===== config.mk =====
export PLATFORM = ihp-sg13g2
export DESIGN_NAME = conv_layer_sequencer_flat
export DESIGN_NICKNAME = d
export VERILOG_FILES = /design/src/rtl/conv_layer_sequencer_if.sv /design/src/rtl/conv_layer_sequencer.sv /design/src/flat_wrapper.sv
export SDC_FILE = /design/constraint.sdc
export NUM_CORES = 1
export LEC_CHECK = 0
export ABC_CLOCK_PERIOD_IN_PS = 5000
export BUFFER_PORTS_ARGS = -buffer_cell sg13g2_buf_2
export CORE_MARGIN = 30
export CORE_UTILIZATION = 50
export DETAILED_ROUTE_END_ITERATION = 8
export MAX_ROUTING_LAYER = Metal4
export PLACE_DENSITY = 0.77
export RECOVER_POWER = 50
export REMOVE_ABC_BUFFERS = 1
export SKIP_LAST_GASP = 1
export SYNTH_ARGS = -nofsm -noshare
export SYNTH_HDL_FRONTEND = slang
export SYNTH_SLANG_ARGS = --single-unit

===== constraint.sdc =====
create_clock -name clk -period 5 [get_ports clk]
set_input_delay 0.25 -clock clk [delete_from_list [all_inputs] [get_ports clk]]
set_output_delay 0.25 -clock clk [all_outputs]
set_load 0.005 [all_outputs]

===== src/rtl/conv_layer_sequencer_if.sv =====
// Controller / pixel-source side of the layer sequencer: launch handshake,
// per-group parameters and the frame-replay handshake.
interface conv_layer_sequencer_if #(
    parameter int WT_ADDR_WIDTH   = 12,
    parameter int BIAS_ADDR_WIDTH = 7
);
    logic [9:0]                 conv_ci_groups;
    logic [BIAS_ADDR_WIDTH-1:0] conv_output_group;
    logic [WT_ADDR_WIDTH-1:0]   conv_wt_base_addr;
    logic                       conv_go;
    logic                       conv_busy;
    logic                       conv_done;
    logic                       stream_restart;
    logic                       stream_ready;

    modport master (
        output conv_ci_groups,
        output conv_output_group,
        output conv_wt_base_addr,
        output conv_go,
        output stream_restart,
        input  conv_busy,
        input  conv_done,
        input  stream_ready
    );

    modport slave (
        input  conv_ci_groups,
        input  conv_output_group,
        input  conv_wt_base_addr,
        input  conv_go,
        input  stream_restart,
        output conv_busy,
        output conv_done,
        output stream_ready
    );
endinterface


===== src/rtl/conv_layer_sequencer.sv =====
// Layer scheduler: launches the convolution controller once per output-channel
// group, replaying the pixel stream before each launch.
module conv_layer_sequencer #(
    parameter int WT_ADDR_WIDTH   = 12,
    parameter int BIAS_ADDR_WIDTH = 7
) (
    input  logic                       clk,
    input  logic                       rst,
    input  logic [BIAS_ADDR_WIDTH:0]   cfg_co_groups,
    input  logic [9:0]                 cfg_ci_groups,
    input  logic [WT_ADDR_WIDTH-1:0]   cfg_wt_layer_base,
    input  logic                       start,
    input  logic                       abort,
    output logic                       busy,
    output logic                       layer_done,
    output logic                       err_cfg,
    output logic                       aborted,
    output logic [BIAS_ADDR_WIDTH-1:0] group_idx,
    conv_layer_sequencer_if.master     ctrl
);

    localparam int CO_W  = BIAS_ADDR_WIDTH + 1;
    localparam int SUM_W = (WT_ADDR_WIDTH >= 10) ? WT_ADDR_WIDTH + 1 : 11;

    typedef enum logic [1:0] {
        S_IDLE,
        S_SETUP,
        S_WAIT_STREAM,
        S_WAIT_DONE
    } state_t;

    state_t                     r_state;
    logic [CO_W-1:0]            r_co;
    logic [9:0]                 r_ci;
    logic [WT_ADDR_WIDTH-1:0]   r_addr;
    logic [BIAS_ADDR_WIDTH-1:0] r_g;

    logic                       r_busy;
    logic                       r_layer_done;
    logic                       r_err_cfg;
    logic                       r_aborted;
    logic [BIAS_ADDR_WIDTH-1:0] r_group_idx;
    logic [9:0]                 r_conv_ci;
    logic [BIAS_ADDR_WIDTH-1:0] r_conv_group;
    logic [WT_ADDR_WIDTH-1:0]   r_conv_addr;
    logic                       r_conv_go;
    logic                       r_stream_restart;

    logic [SUM_W-1:0]           w_next_sum;
    logic                       w_wrap;
    logic                       w_last;
    logic                       w_cfg_bad;
    logic                       w_launch_ok;

    // Any bit above the address width means the next group's weights wrapped.
    assign w_next_sum  = SUM_W'(r_addr) + SUM_W'(r_ci);
    assign w_wrap      = |w_next_sum[SUM_W-1:WT_ADDR_WIDTH];
    assign w_last      = (CO_W'(r_g) + CO_W'(1)) == r_co;
    assign w_cfg_bad   = (cfg_co_groups == '0) || (cfg_ci_groups == '0);
    // A ready seen alongside our own restart pulse predates the rewind.
    assign w_launch_ok = !r_stream_restart && ctrl.stream_ready && !ctrl.conv_busy;

    always_ff @(posedge clk or posedge rst) begin
        if (rst) begin
            r_state          <= S_IDLE;
            r_co             <= '0;
            r_ci             <= '0;
            r_addr           <= '0;
            r_g              <= '0;
            r_busy           <= 1'b0;
            r_layer_done     <= 1'b0;
            r_err_cfg        <= 1'b0;
            r_aborted        <= 1'b0;
            r_group_idx      <= '0;
            r_conv_ci        <= '0;
            r_conv_group     <= '0;
            r_conv_addr      <= '0;
            r_conv_go        <= 1'b0;
            r_stream_restart <= 1'b0;
        end else begin
            r_layer_done     <= 1'b0;
            r_err_cfg        <= 1'b0;
            r_aborted        <= 1'b0;
            r_conv_go        <= 1'b0;
            r_stream_restart <= 1'b0;

            if (r_state != S_IDLE && abort) begin
                r_state   <= S_IDLE;
                r_busy    <= 1'b0;
                r_aborted <= 1'b1;
            end else begin
                case (r_state)
                    S_IDLE: begin
                        if (start && !abort) begin
                            if (w_cfg_bad) begin
                                r_err_cfg <= 1'b1;
                            end else begin
                                r_co    <= cfg_co_groups;
                                r_ci    <= cfg_ci_groups;
                                r_addr  <= cfg_wt_layer_base;
                                r_g     <= '0;
                                r_busy  <= 1'b1;
                                r_state <= S_SETUP;
                            end
                        end
                    end

                    S_SETUP: begin
                        r_conv_group     <= r_g;
                        r_group_idx      <= r_g;
                        r_conv_addr      <= r_addr;
                        r_conv_ci        <= r_ci;
                        r_stream_restart <= 1'b1;
                        r_state          <= S_WAIT_STREAM;
                    end

                    S_WAIT_STREAM: begin
                        if (w_launch_ok) begin
                            r_conv_go <= 1'b1;
                            r_state   <= S_WAIT_DONE;
                        end
                    end

                    S_WAIT_DONE: begin
                        if (ctrl.conv_done) begin
                            if (w_last) begin
                                r_busy       <= 1'b0;
                                r_layer_done <= 1'b1;
                                r_state      <= S_IDLE;
                            end else if (w_wrap) begin
                                r_busy    <= 1'b0;
                                r_err_cfg <= 1'b1;
                                r_state   <= S_IDLE;
                            end else begin
                                r_g     <= r_g + BIAS_ADDR_WIDTH'(1);
                                r_addr  <= w_next_sum[WT_ADDR_WIDTH-1:0];
                                r_state <= S_SETUP;
                            end
                        end
                    end

                    default: r_state <= S_IDLE;
                endcase
            end
        end
    end

    assign busy                   = r_busy;
    assign layer_done             = r_layer_done;
    assign err_cfg                = r_err_cfg;
    assign aborted                = r_aborted;
    assign group_idx              = r_group_idx;
    assign ctrl.conv_ci_groups    = r_conv_ci;
    assign ctrl.conv_output_group = r_conv_group;
    assign ctrl.conv_wt_base_addr = r_conv_addr;
    assign ctrl.conv_go           = r_conv_go;
    assign ctrl.stream_restart    = r_stream_restart;

endmodule


===== src/flat_wrapper.sv =====
// flat-port wrapper written by rule: the top's interface ports become plain ports
module conv_layer_sequencer_flat 
#(
    parameter int WT_ADDR_WIDTH   = 12,
    parameter int BIAS_ADDR_WIDTH = 7
)
  (clk, rst, cfg_co_groups, cfg_ci_groups, cfg_wt_layer_base, start, abort, busy, layer_done, err_cfg, aborted, group_idx, ctrl_conv_ci_groups, ctrl_conv_output_group, ctrl_conv_wt_base_addr, ctrl_conv_go, ctrl_stream_restart, ctrl_conv_busy, ctrl_conv_done, ctrl_stream_ready);
  conv_layer_sequencer_if #(.WT_ADDR_WIDTH(WT_ADDR_WIDTH), .BIAS_ADDR_WIDTH(BIAS_ADDR_WIDTH)) ctrl_i ();
  input  logic clk;
  input  logic rst;
  input  logic [BIAS_ADDR_WIDTH:0] cfg_co_groups;
  input  logic [9:0] cfg_ci_groups;
  input  logic [WT_ADDR_WIDTH-1:0] cfg_wt_layer_base;
  input  logic start;
  input  logic abort;
  output logic busy;
  output logic layer_done;
  output logic err_cfg;
  output logic aborted;
  output logic [BIAS_ADDR_WIDTH-1:0] group_idx;
  output wire logic [$bits(ctrl_i.conv_ci_groups)-1:0] ctrl_conv_ci_groups;
  output wire logic [$bits(ctrl_i.conv_output_group)-1:0] ctrl_conv_output_group;
  output wire logic [$bits(ctrl_i.conv_wt_base_addr)-1:0] ctrl_conv_wt_base_addr;
  output wire logic [$bits(ctrl_i.conv_go)-1:0] ctrl_conv_go;
  output wire logic [$bits(ctrl_i.stream_restart)-1:0] ctrl_stream_restart;
  input wire logic [$bits(ctrl_i.conv_busy)-1:0] ctrl_conv_busy;
  input wire logic [$bits(ctrl_i.conv_done)-1:0] ctrl_conv_done;
  input wire logic [$bits(ctrl_i.stream_ready)-1:0] ctrl_stream_ready;
  assign ctrl_conv_ci_groups = ctrl_i.conv_ci_groups;
  assign ctrl_conv_output_group = ctrl_i.conv_output_group;
  assign ctrl_conv_wt_base_addr = ctrl_i.conv_wt_base_addr;
  assign ctrl_conv_go = ctrl_i.conv_go;
  assign ctrl_stream_restart = ctrl_i.stream_restart;
  assign ctrl_i.conv_busy = ctrl_conv_busy;
  assign ctrl_i.conv_done = ctrl_conv_done;
  assign ctrl_i.stream_ready = ctrl_stream_ready;
  conv_layer_sequencer #(.WT_ADDR_WIDTH(WT_ADDR_WIDTH), .BIAS_ADDR_WIDTH(BIAS_ADDR_WIDTH)) u_core (.clk(clk), .rst(rst), .cfg_co_groups(cfg_co_groups), .cfg_ci_groups(cfg_ci_groups), .cfg_wt_layer_base(cfg_wt_layer_base), .start(start), .abort(abort), .busy(busy), .layer_done(layer_done), .err_cfg(err_cfg), .aborted(aborted), .group_idx(group_idx), .ctrl(ctrl_i));
endmodule

==> flow_summary.toml, run 1 <==
[grt]
grt.total_usage = 0.0861
grt_max_degree = 17
grt_pass1_vias = 3619
grt_pass1_wl_mm = 24.0
antenna_found_initial = 0
overflow = 0

[critical_path]
max_stage_delay_ns = 0.29
crit_end = "u_core.r_addr[9]$_DFFE_PP0P_"
reg2reg_depth = 10
rr_startpoint = "u_core.r_g[1]$_DFFE_PP0P_"
path_max_fanout = 8
worstSetupEndpointType = "flop"
critPathRequiredTime_ns = 5.22
crit_chain = "buf_1 > nand4_1 > and2_1 > a221oi_1 > nor2_1 > a22oi_1 > buf_1 > buf_1 > nand4_1 > nand3_1"
critPathKind = "flop to flop"
start_kind = "flop"
reg2reg_to = "u_core.r_addr[9]$_DFFE_PP0P_"
cp.arrival_ns = 2.23
cp-startpoint = "u_core.r_g[1]$_DFFE_PP0P_"
slowest_stage = "nand4_1"
path_common_cell = "buf_1"
reg2reg_setup_slack_ns = 2.99

[clock_tree]
postCtsSetupBuffers = 0
cts_root_buffer = "buf_4"
cts_sinks = 74
tritoncts = "done"
cts_buffers = 17
h-tree-depth = 4
clock_latency_ns = 0.34
cts_resized = 0
path_clk_slew_ns = 0.04
clk_path_buf_depth = 2
postCtsHoldBufs = 0

[yosys]
ys_warn_count = 1
ys_seq_area_frac = 0.470
synthSimpleGateAreaFrac = 0.164
syn_inst = 451
synthDistinctLibCells = 35
synth_xor_area_frac = 0.0245
syn_avg_cell_area_sq_um = 17.1
synth_comb_area_leader = "simple AND/OR/NAND/NOR gates"
synth_compound_area_frac = 0.141
yosysTopAreaCell = "dfrbpq_1"
syn_area_sq_um = 7710
ys_seq_elements = 74
synth_top_area_frac = 0.470
synth.area.top_cells = "dfrbpq_1 (47%), mux2_1 (12%), o21ai_1 (4.6%)"
muxShareOfSynthArea = 0.115

[timing]
min_period_ns = 2.01
rsz0062_at_grt = "no"
setup_violations = 0
worstMarginPinSlew_ns = 0.391
finalWorstSetupSlack_ns = 2.99
tns_ns = 0
hold_viol = 0
drv_fanout = 1
timing.clock.skew_ns = 0.00629
fin_crit_sh = 0.401
slew_headroom = 0.844
fmax_mhz = 498
drv_slew = 0

[floorplanning]
ios = 79
die_w_um = 184
rows = 32
tapcell.inserted = 0
die_area_sq_um = 33900
core_area_sq_um = 15000
die_h_um = 184
start_util = 0.515

[placed_design]
place_ws_ns = 3.06
dp.final_hpwl_mm = 12.4
gp_congestion = 0.643
dp.cells = 517
numPortBuffers = 78

[route]
routedWlPerCell_um = 28.7
drt_iter0_drc = 183
wirelength_metal2_mm = 7.95
antenna_left = 0
vias = 3464
metal4_length_um = 448
metal3_length_mm = 7.13
routed_via_density = 6.41
drtPass1Iterations = 4
post-route-drc-count = 0
finalWirelength_mm = 15.5

[power]
peakVddDrop_v = 0.00525
p_per_area_nw_per_um2 = 231
p_leak_uw = 0.452

[status]
status = "complete, but fails checks"
violations = "max-fanout violations"

[flow_run]
timing.max_cap.violations = 0

[min_path]
hold_path.class = "primary input to flop"
hp-start = "ctrl_conv_done"

[layout]
fin_cells = 540
num-nets-final = 573
fill_cells = 825
syn_to_final_growth_pct = 10.0
antenna_cells = 0
drive_gt1_frac = 0.113
==> per-stage QoR <==
| stage | total power [uW] | utilization | hold slack, ns | cell area (sq um) |
|---|---|---|---|---|
| 2_1_floorplan | 1400 | - | 0.283 | 7180 |
| 3_3_place_gp | 1580 | 0.543 | 0.295 | 8140 |
| 3_5_place_dp | 1590 | 0.543 | 0.296 | 8140 |
| 4_1_cts | 2000 | 0.572 | 0.0467 | 8560 |
| 5_1_grt | 2060 | 0.567 | 0.0356 | 8490 |
| 6_report | 1960 | 0.567 | 0.0562 | 8490 |
==> flip-flops by register name, indices dropped and copies added (netlist names) <==
name and cells:
u_core.aborted 1, u_core.ctrl.conv_wt_base_addr 12, u_core.layer_done 1, u_core.ctrl.conv_go 1, u_core.r_g 7, u_core.ctrl.stream_restart 1, u_core.ctrl.conv_ci_groups 10, u_core.r_co 8
u_core.group_idx 7, u_core.r_state 2, u_core.err_cfg 1, u_core.r_ci 10, u_core.busy 1, u_core.r_addr 12
==> how the worst min path moves through the flow <==
stage / end / slack (ns) / cells past startpoint
floorplan: u_core.r_addr[11]$_DFFE_PP0P_ / 0.28 / 2
global placement: u_core.busy$_DFFE_PP0P_ / 0.30 / 2
detailed placement: u_core.busy$_DFFE_PP0P_ / 0.30 / 2
CTS: u_core.r_state[1]$_DFFE_PP0P_ / 0.05 / 2
global route: u_core.r_state[1]$_DFFE_PP0P_ / 0.04 / 2
finish: u_core.r_state[1]$_DFFE_PP0P_ / 0.06 / 2
==> where the power goes <==
part / switching, uW / total (uW) / internal [uW]
Sequential: 88.4 / 1100 / 1020
Clock: 161 / 406 / 245
Combinational: 239 / 453 / 214
Total: 488 / 1960 / 1470
==> kinds of logic (layout without fill, tap and decap cells) <==
| group | after synthesis | in the layout |
|---|---|---|
| flops | 74 | 74 |
| simple gates | 140 | 140 |
| buf+inv | 69 | 158 |
| mux | 49 | 49 |
| xor+xnor | 13 | 13 |
| compound gates | 106 | 106 |
==> Yosys cell counts, drive strengths merged <==
| master | number |
|---|---|
| nand3b | 2 |
| or2 | 6 |
| o21ai | 39 |
| or4 | 2 |
| a21oi | 28 |
| inv | 23 |
| nand2b | 9 |
| buf | 46 |
| nand3 | 12 |
| xor2 | 7 |
| nand2 | 24 |
| and2 | 10 |
| a221oi | 5 |
| mux2 | 49 |
| or3 | 1 |
| a21o | 15 |
| nor2 | 36 |
| nand4 | 8 |
| nor2b | 5 |
| a22oi | 19 |
| and3 | 7 |
| and4 | 2 |
| nor3 | 9 |
| nor4 | 7 |
| dfrbpq | 74 |
| xnor2 | 6 |
==> layout by cell type (no fill, tap or decap), types with 6 or more instances in the layout <==
cell type | Yosys | routed
xnor2_1 | 6 | 6
a22oi_1 | 19 | 19
and2_1 | 10 | 10
nand2_1 | 23 | 23
xor2_1 | 7 | 7
nand4_1 | 8 | 8
buf_1 | 23 | 75
o21ai_1 | 39 | 39
nand2b_1 | 9 | 9
buf_8 | 6 | 16
dfrbpq_1 | 74 | 74
mux2_1 | 49 | 49
nand3_1 | 12 | 12
inv_1 | 22 | 28
nor4_1 | 6 | 6
buf_2 | 10 | 37
nor2_1 | 36 | 36
a21o_1 | 15 | 15
nor3_1 | 9 | 9
and3_1 | 7 | 7
a21oi_1 | 26 | 26
==> critical path: cells and delay by family (launching register included) <==
kind | cells | cell delay (ns)
AOI/OAI and AO/OA | 2 | 0.42
buffers and inverters | 3 | 0.49
DFF | 1 | 0.23
and+or+nand+nor | 5 | 0.73
==> layer usage <==
layer | GRT usage | up-vias | share of wire
Metal2 | 0.154 | 1580 | 0.51
Metal1 | - | 1802 | -
Metal3 | 0.0998 | 82 | 0.46
Metal5 | - | - | 0
Metal4 | 0.000653 | 0 | 0.029
==> final cells by class <==
cell class,instances,area [sq um],area share
flip-flops and latches,74,3630,0.427
multi-input cells,308,3430,0.404
clock inverters,6,32.7,0.00385
clock buffers,17,392,0.0462
repair buffers,112,880,0.104
inverters,23,127,0.0150
No activity file was read; power rests on OpenSTA's default activity.
==> run 2, diff against run 1 <==
--- a/config.mk
+++ b/config.mk
@@ -5,13 +5,13 @@
 export SDC_FILE = /design/constraint.sdc
 export NUM_CORES = 1
 export LEC_CHECK = 0
-export ABC_CLOCK_PERIOD_IN_PS = 5000
+export ABC_CLOCK_PERIOD_IN_PS = 1700
 export BUFFER_PORTS_ARGS = -buffer_cell sg13g2_buf_2
 export CORE_MARGIN = 30
 export CORE_UTILIZATION = 50
 export DETAILED_ROUTE_END_ITERATION = 8
 export MAX_ROUTING_LAYER = Metal4
-export PLACE_DENSITY = 0.77
+export PLACE_DENSITY = 0.8
 export RECOVER_POWER = 50
 export REMOVE_ABC_BUFFERS = 1
 export SKIP_LAST_GASP = 1
==> constraint.sdc (replaced) <==
create_clock -name clk -period 1.7 [get_ports clk]
set_input_delay 0.085 -clock clk [delete_from_list [all_inputs] [get_ports clk]]
set_output_delay 0.085 -clock clk [all_outputs]
set_load 0.005 [all_outputs]
==> flow_summary.toml, run 2 (synthesized netlist as in run 1, its figures left out) <==
[power]
power.total_uw = 5890
p_per_area_nw_per_um2 = 647
peakVddDrop_v = 0.0174
p_leak_uw = 0.427

[layout]
layout.area.seq_sq_um = 3630
num-nets-final = 615
syn_to_final_growth_pct = 18.0
antenna_cells = 0
drive_gt1_frac = 0.165
final_common_cell = "dfrbpq_1"
multiInputGateArea_sq_um = 3440
mostFrequentLayoutCells = "dfrbpq_1 (74), buf_2 (68), buf_1 (59)"
fill_cells = 783
final_core_util = 0.608

[route]
routed_via_density = 6.34
drt_iter0_drc = 290
antenna_left = 0
vias = 3691
post-route-drc-count = 0
routedWlPerCell_um = 27.6
drtPass1Iterations = 4
finalWirelength_mm = 16.1

[floorplanning]
tapcell.inserted = 0
die_w_um = 184
start_util = 0.515
die_h_um = 184
core_area_sq_um = 15000
die_area_sq_um = 33900
ios = 79
rows = 32

[critical_path]
worstSetupEndpointType = "flop"
start_kind = "flop"
slowest_stage = "dfrbpq_1"
critPathRequiredTime_ns = 1.90
max_stage_delay_ns = 0.22
rr_startpoint = "u_core.r_ci[2]$_DFFE_PP0P_"
path_max_fanout = 6
critPathKind = "flop to flop"
crit_chain = "or2_1 > and3_1 > a21oi_2 > o21ai_1 > buf_2 > buf_1 > a21oi_2 > nand4_1 > o21ai_1"
cp-startpoint = "u_core.r_ci[2]$_DFFE_PP0P_"
cp.arrival_ns = 1.82

[timing]
whs_ns = 0.0345
setup_violations = 0
drv_fanout = 1
timing.clock.skew_ns = 0.00243
fmax_mhz = 617
tns_ns = 0
hold_viol = 0
min_period_ns = 1.62
worstMarginPinSlew_ns = 0.262
slew_headroom = 0.896
rsz0062_at_grt = "yes"
drv_slew = 0
fin_crit_sh = 0.953

[flow_run]
timing.max_cap.violations = 0

[clock_tree]
tritoncts = "done"
cts_buffers = 17
clock_latency_ns = 0.33
path_clk_slew_ns = 0.03
h-tree-depth = 4
cts_root_buffer = "buf_4"
clk_path_buf_depth = 2
cts_sinks = 74

[grt]
grt_max_degree = 17
grt_pass1_wl_mm = 24.8
overflow = 0
grt_pass1_vias = 3799
grt.total_usage = 0.0886
antenna_found_initial = 0

[placed_design]
gp_congestion = 0.642
numPortBuffers = 78
dp.final_hpwl_mm = 12.5

[status]
violations = "max-fanout violations"
status = "complete, but fails checks"

[min_path]
hold_path.class = "primary input to flop"
hp-start = "cfg_wt_layer_base[6]"
-- run 2: cell types whose count changed in the layout (fill, tap and decap cells not counted), sizes merged --
| cell | previous run | this run |
|---|---|---|
| buf | 129 | 146 |
| dlygate4sd3 | 0 | 25 |
-- run 2: final timing paths --
kind,to,slack [ns],cells after the start
min in group asynchronous,u_core.r_g[3]$_DFFE_PP0P_,0.07,2
max in group asynchronous,u_core.r_addr[8]$_DFFE_PP0P_,1.14,4
max,u_core.r_g[6]$_DFFE_PP0P_,0.08,9
max reg2reg,u_core.r_g[6]$_DFFE_PP0P_,0.08,9
min reg2reg,u_core.busy$_DFFE_PP0P_,0.30,2
min,u_core.r_addr[6]$_DFFE_PP0P_,0.03,4
-- run 2: what timing repair did --
action	4_1_cts	5_1_grt
endpoints found under the setup margin	0	17
resized for setup	0	6
hold buffers	25	0
hold endpoints to repair	25	0
setup buffers	0	4
-- run 2: through the flow --
step           cells  cell area [sq um]  worst slack (ns)
2_1_floorplan    405               7180            -0.571
3_3_place_gp     530               8260             0.149
3_5_place_dp     530               8260            0.0937
4_1_cts          578               9090            0.0792
5_1_grt          582               9110          -0.00880
6_report         582               9110            0.0798
-- run 2: layout make-up --
class | instances | area share
Inverter | 23 | 0.0139
Clock buffer | 17 | 0.0430
Timing Repair Buffer | 154 | 0.164
Sequential cell | 74 | 0.398
Clock inverter | 6 | 0.00359
Multi-Input combinational cell | 308 | 0.378
-- run 2: where the power goes --
group	internal, uW	switching, uW	total [uW]
sequential	2990	255	3240
clock	719	475	1190
combinational	721	736	1460
-- run 2: layer usage --
metal / routed length [um] / track usage / vias up
Metal5: 0 / - / -
Metal4: 680 / 0.000783 / 0
Metal3: 7080 / 0.103 / 152
Metal2: 8320 / 0.158 / 1656
Metal1: - / - / 1883
-- run 2: worst max-delay path, delay by kind of cell (launching register included) --
kind | cells | cell delay [ns]
AND/OR/NAND/NOR | 3 | 0.52
AO/OA/AOI/OAI | 4 | 0.53
flip-flops | 1 | 0.22
buffers and inverters | 2 | 0.23
==> run 3, diff against run 2 <==
--- a/config.mk
+++ b/config.mk
@@ -6,12 +6,12 @@
 export NUM_CORES = 1
 export LEC_CHECK = 0
 export ABC_CLOCK_PERIOD_IN_PS = 1700
-export BUFFER_PORTS_ARGS = -buffer_cell sg13g2_buf_2
 export CORE_MARGIN = 30
 export CORE_UTILIZATION = 50
 export DETAILED_ROUTE_END_ITERATION = 8
+export DONT_BUFFER_PORTS = 1
 export MAX_ROUTING_LAYER = Metal4
-export PLACE_DENSITY = 0.8
+export PLACE_DENSITY = 0.74
 export RECOVER_POWER = 50
 export REMOVE_ABC_BUFFERS = 1
 export SKIP_LAST_GASP = 1
==> flow_summary.toml, run 3 (synthesized netlist as in run 1, its figures left out) <==
[floorplanning]
ios = 79
die_h_um = 184
die_w_um = 184
tapcell.inserted = 0
rows = 32
core_area_sq_um = 15000
start_util = 0.515
die_area_sq_um = 33900

[route]
finalWirelength_mm = 16.0
metal3_length_mm = 7.07
routedWlPerCell_um = 30.7
antenna_left = 0
vias = 3513
drt_iter0_drc = 263
post-route-drc-count = 0
metal4_length_um = 677
drtPass1Iterations = 4
routed_via_density = 6.77
wirelength_metal2_mm = 8.21

[placed_design]
numPortBuffers = 0
post_dp_cell_area_sq_um = 7540
dp.final_hpwl_mm = 12.0
gp_congestion = 0.631
place_ws_ns = 0.0871

[timing]
finalWorstSetupSlack_ns = 0.0932
setup_violations = 0
fin_crit_sh = 0.945
whs_ns = 0.0154
min_period_ns = 1.61
drv_slew = 0
worstMarginPinSlew_ns = 0.336
hold_viol = 0
slew_headroom = 0.866
timing.clock.skew_ns = 0.00652
fmax_mhz = 622
drv_fanout = 1

[critical_path]
worstSetupEndpointType = "flop"
cp.arrival_ns = 1.81
path_max_fanout = 8
critPathKind = "flop to flop"
critPathRequiredTime_ns = 1.91
reg2reg_depth = 9
start_kind = "flop"

[grt]
grt_pass1_wl_mm = 24.8
antenna_found_initial = 0
grt_max_degree = 17
overflow = 0
grt_pass1_vias = 3556
grt.total_usage = 0.0894

[clock_tree]
h-tree-depth = 4
cts_root_buffer = "buf_4"
path_clk_slew_ns = 0.03
clock_latency_ns = 0.34
clk_path_buf_depth = 2
tritoncts = "done"
cts_sinks = 74
cts_buffers = 17

[power]
p_per_area_nw_per_um2 = 670
peakVddDrop_v = 0.0212
p_leak_uw = 0.458

[layout]
final_common_cell = "dfrbpq_1"
syn_to_final_growth_pct = 11.5
antenna_cells = 0
final_core_util = 0.574
design_area_sq_um = 8600
mostFrequentLayoutCells = "dfrbpq_1 (73), mux2_1 (49), buf_1 (48)"
drive_gt1_frac = 0.0674
num-nets-final = 552

[status]
violations = "max-fanout violations"
status = "complete, but fails checks"

[flow_run]
timing.max_cap.violations = 0

[min_path]
hold_path.class = "primary input to asynchronous set/reset pin"
run 3: cell type report:
class / instances / area (sq um)
clock buffer: 17 / 392
clock inverter: 6 / 32.7
fill: 771 / 6380
inverter: 23 / 127
multi-input combinational: 308 / 3430
sequential: 74 / 3630
timing repair buffer: 91 / 992
run 3: repair_timing:
item                       CTS  global route
setup endpoints to repair    0            15
hold buffers                35             0
setup buffers                0             8
hold endpoints to repair    37             0
resized for setup            0             4
run 3: worst max-delay path, cell delays in order, from the launching register on:
cell and delay (ns):
dfrbpq_1 0.23, and4_2 0.25, a221oi_1 0.09, or3_2 0.22, and4_1 0.11, a22oi_1 0.13
buf_2 0.16, buf_2 0.14, o21ai_1 0.06, a22oi_1 0.09
run 3: final timing paths:
path                                            start                            to  slack, ns
max                         u_core.r_g[1]$_DFFE_PP0P_  u_core.r_addr[0]$_DFFE_PP0P_       0.09
min                                               rst    u_core.r_ci[3]$_DFFE_PP0P_       0.02
max reg2reg                 u_core.r_g[1]$_DFFE_PP0P_  u_core.r_addr[0]$_DFFE_PP0P_       0.09
min reg2reg                u_core.r_co[3]$_DFFE_PP0P_    u_core.r_co[3]$_DFFE_PP0P_       0.33
max in group asynchronous                         rst      u_core.err_cfg$_DFF_PP0_       1.12
min in group clk                                abort      u_core.err_cfg$_DFF_PP0_       0.02
run 3: metal layers:
metal / share of wire / vias to the layer above / global-route usage
Metal5: 0 / - / -
Metal4: 0.042 / 0 / 0.000783
Metal3: 0.44 / 123 / 0.101
Metal2: 0.51 / 1635 / 0.164
Metal1: - / 1755 / -
run 3: metrics by stage:
stage               total power (uW)  std cells  TNS [ns]
CTS                             5740        511         0
detailed placement              4470        453         0
finish                          5760        519         0
global placement                4430        453         0
global route                    6040        519   -0.0150
floorplan                       4110        405    -21.64
run 3: power breakdown:
part	switching, uW	internal [uW]	total (uW)
clock	473	720	1190
sequential	320	2990	3310
combinational	650	609	1260
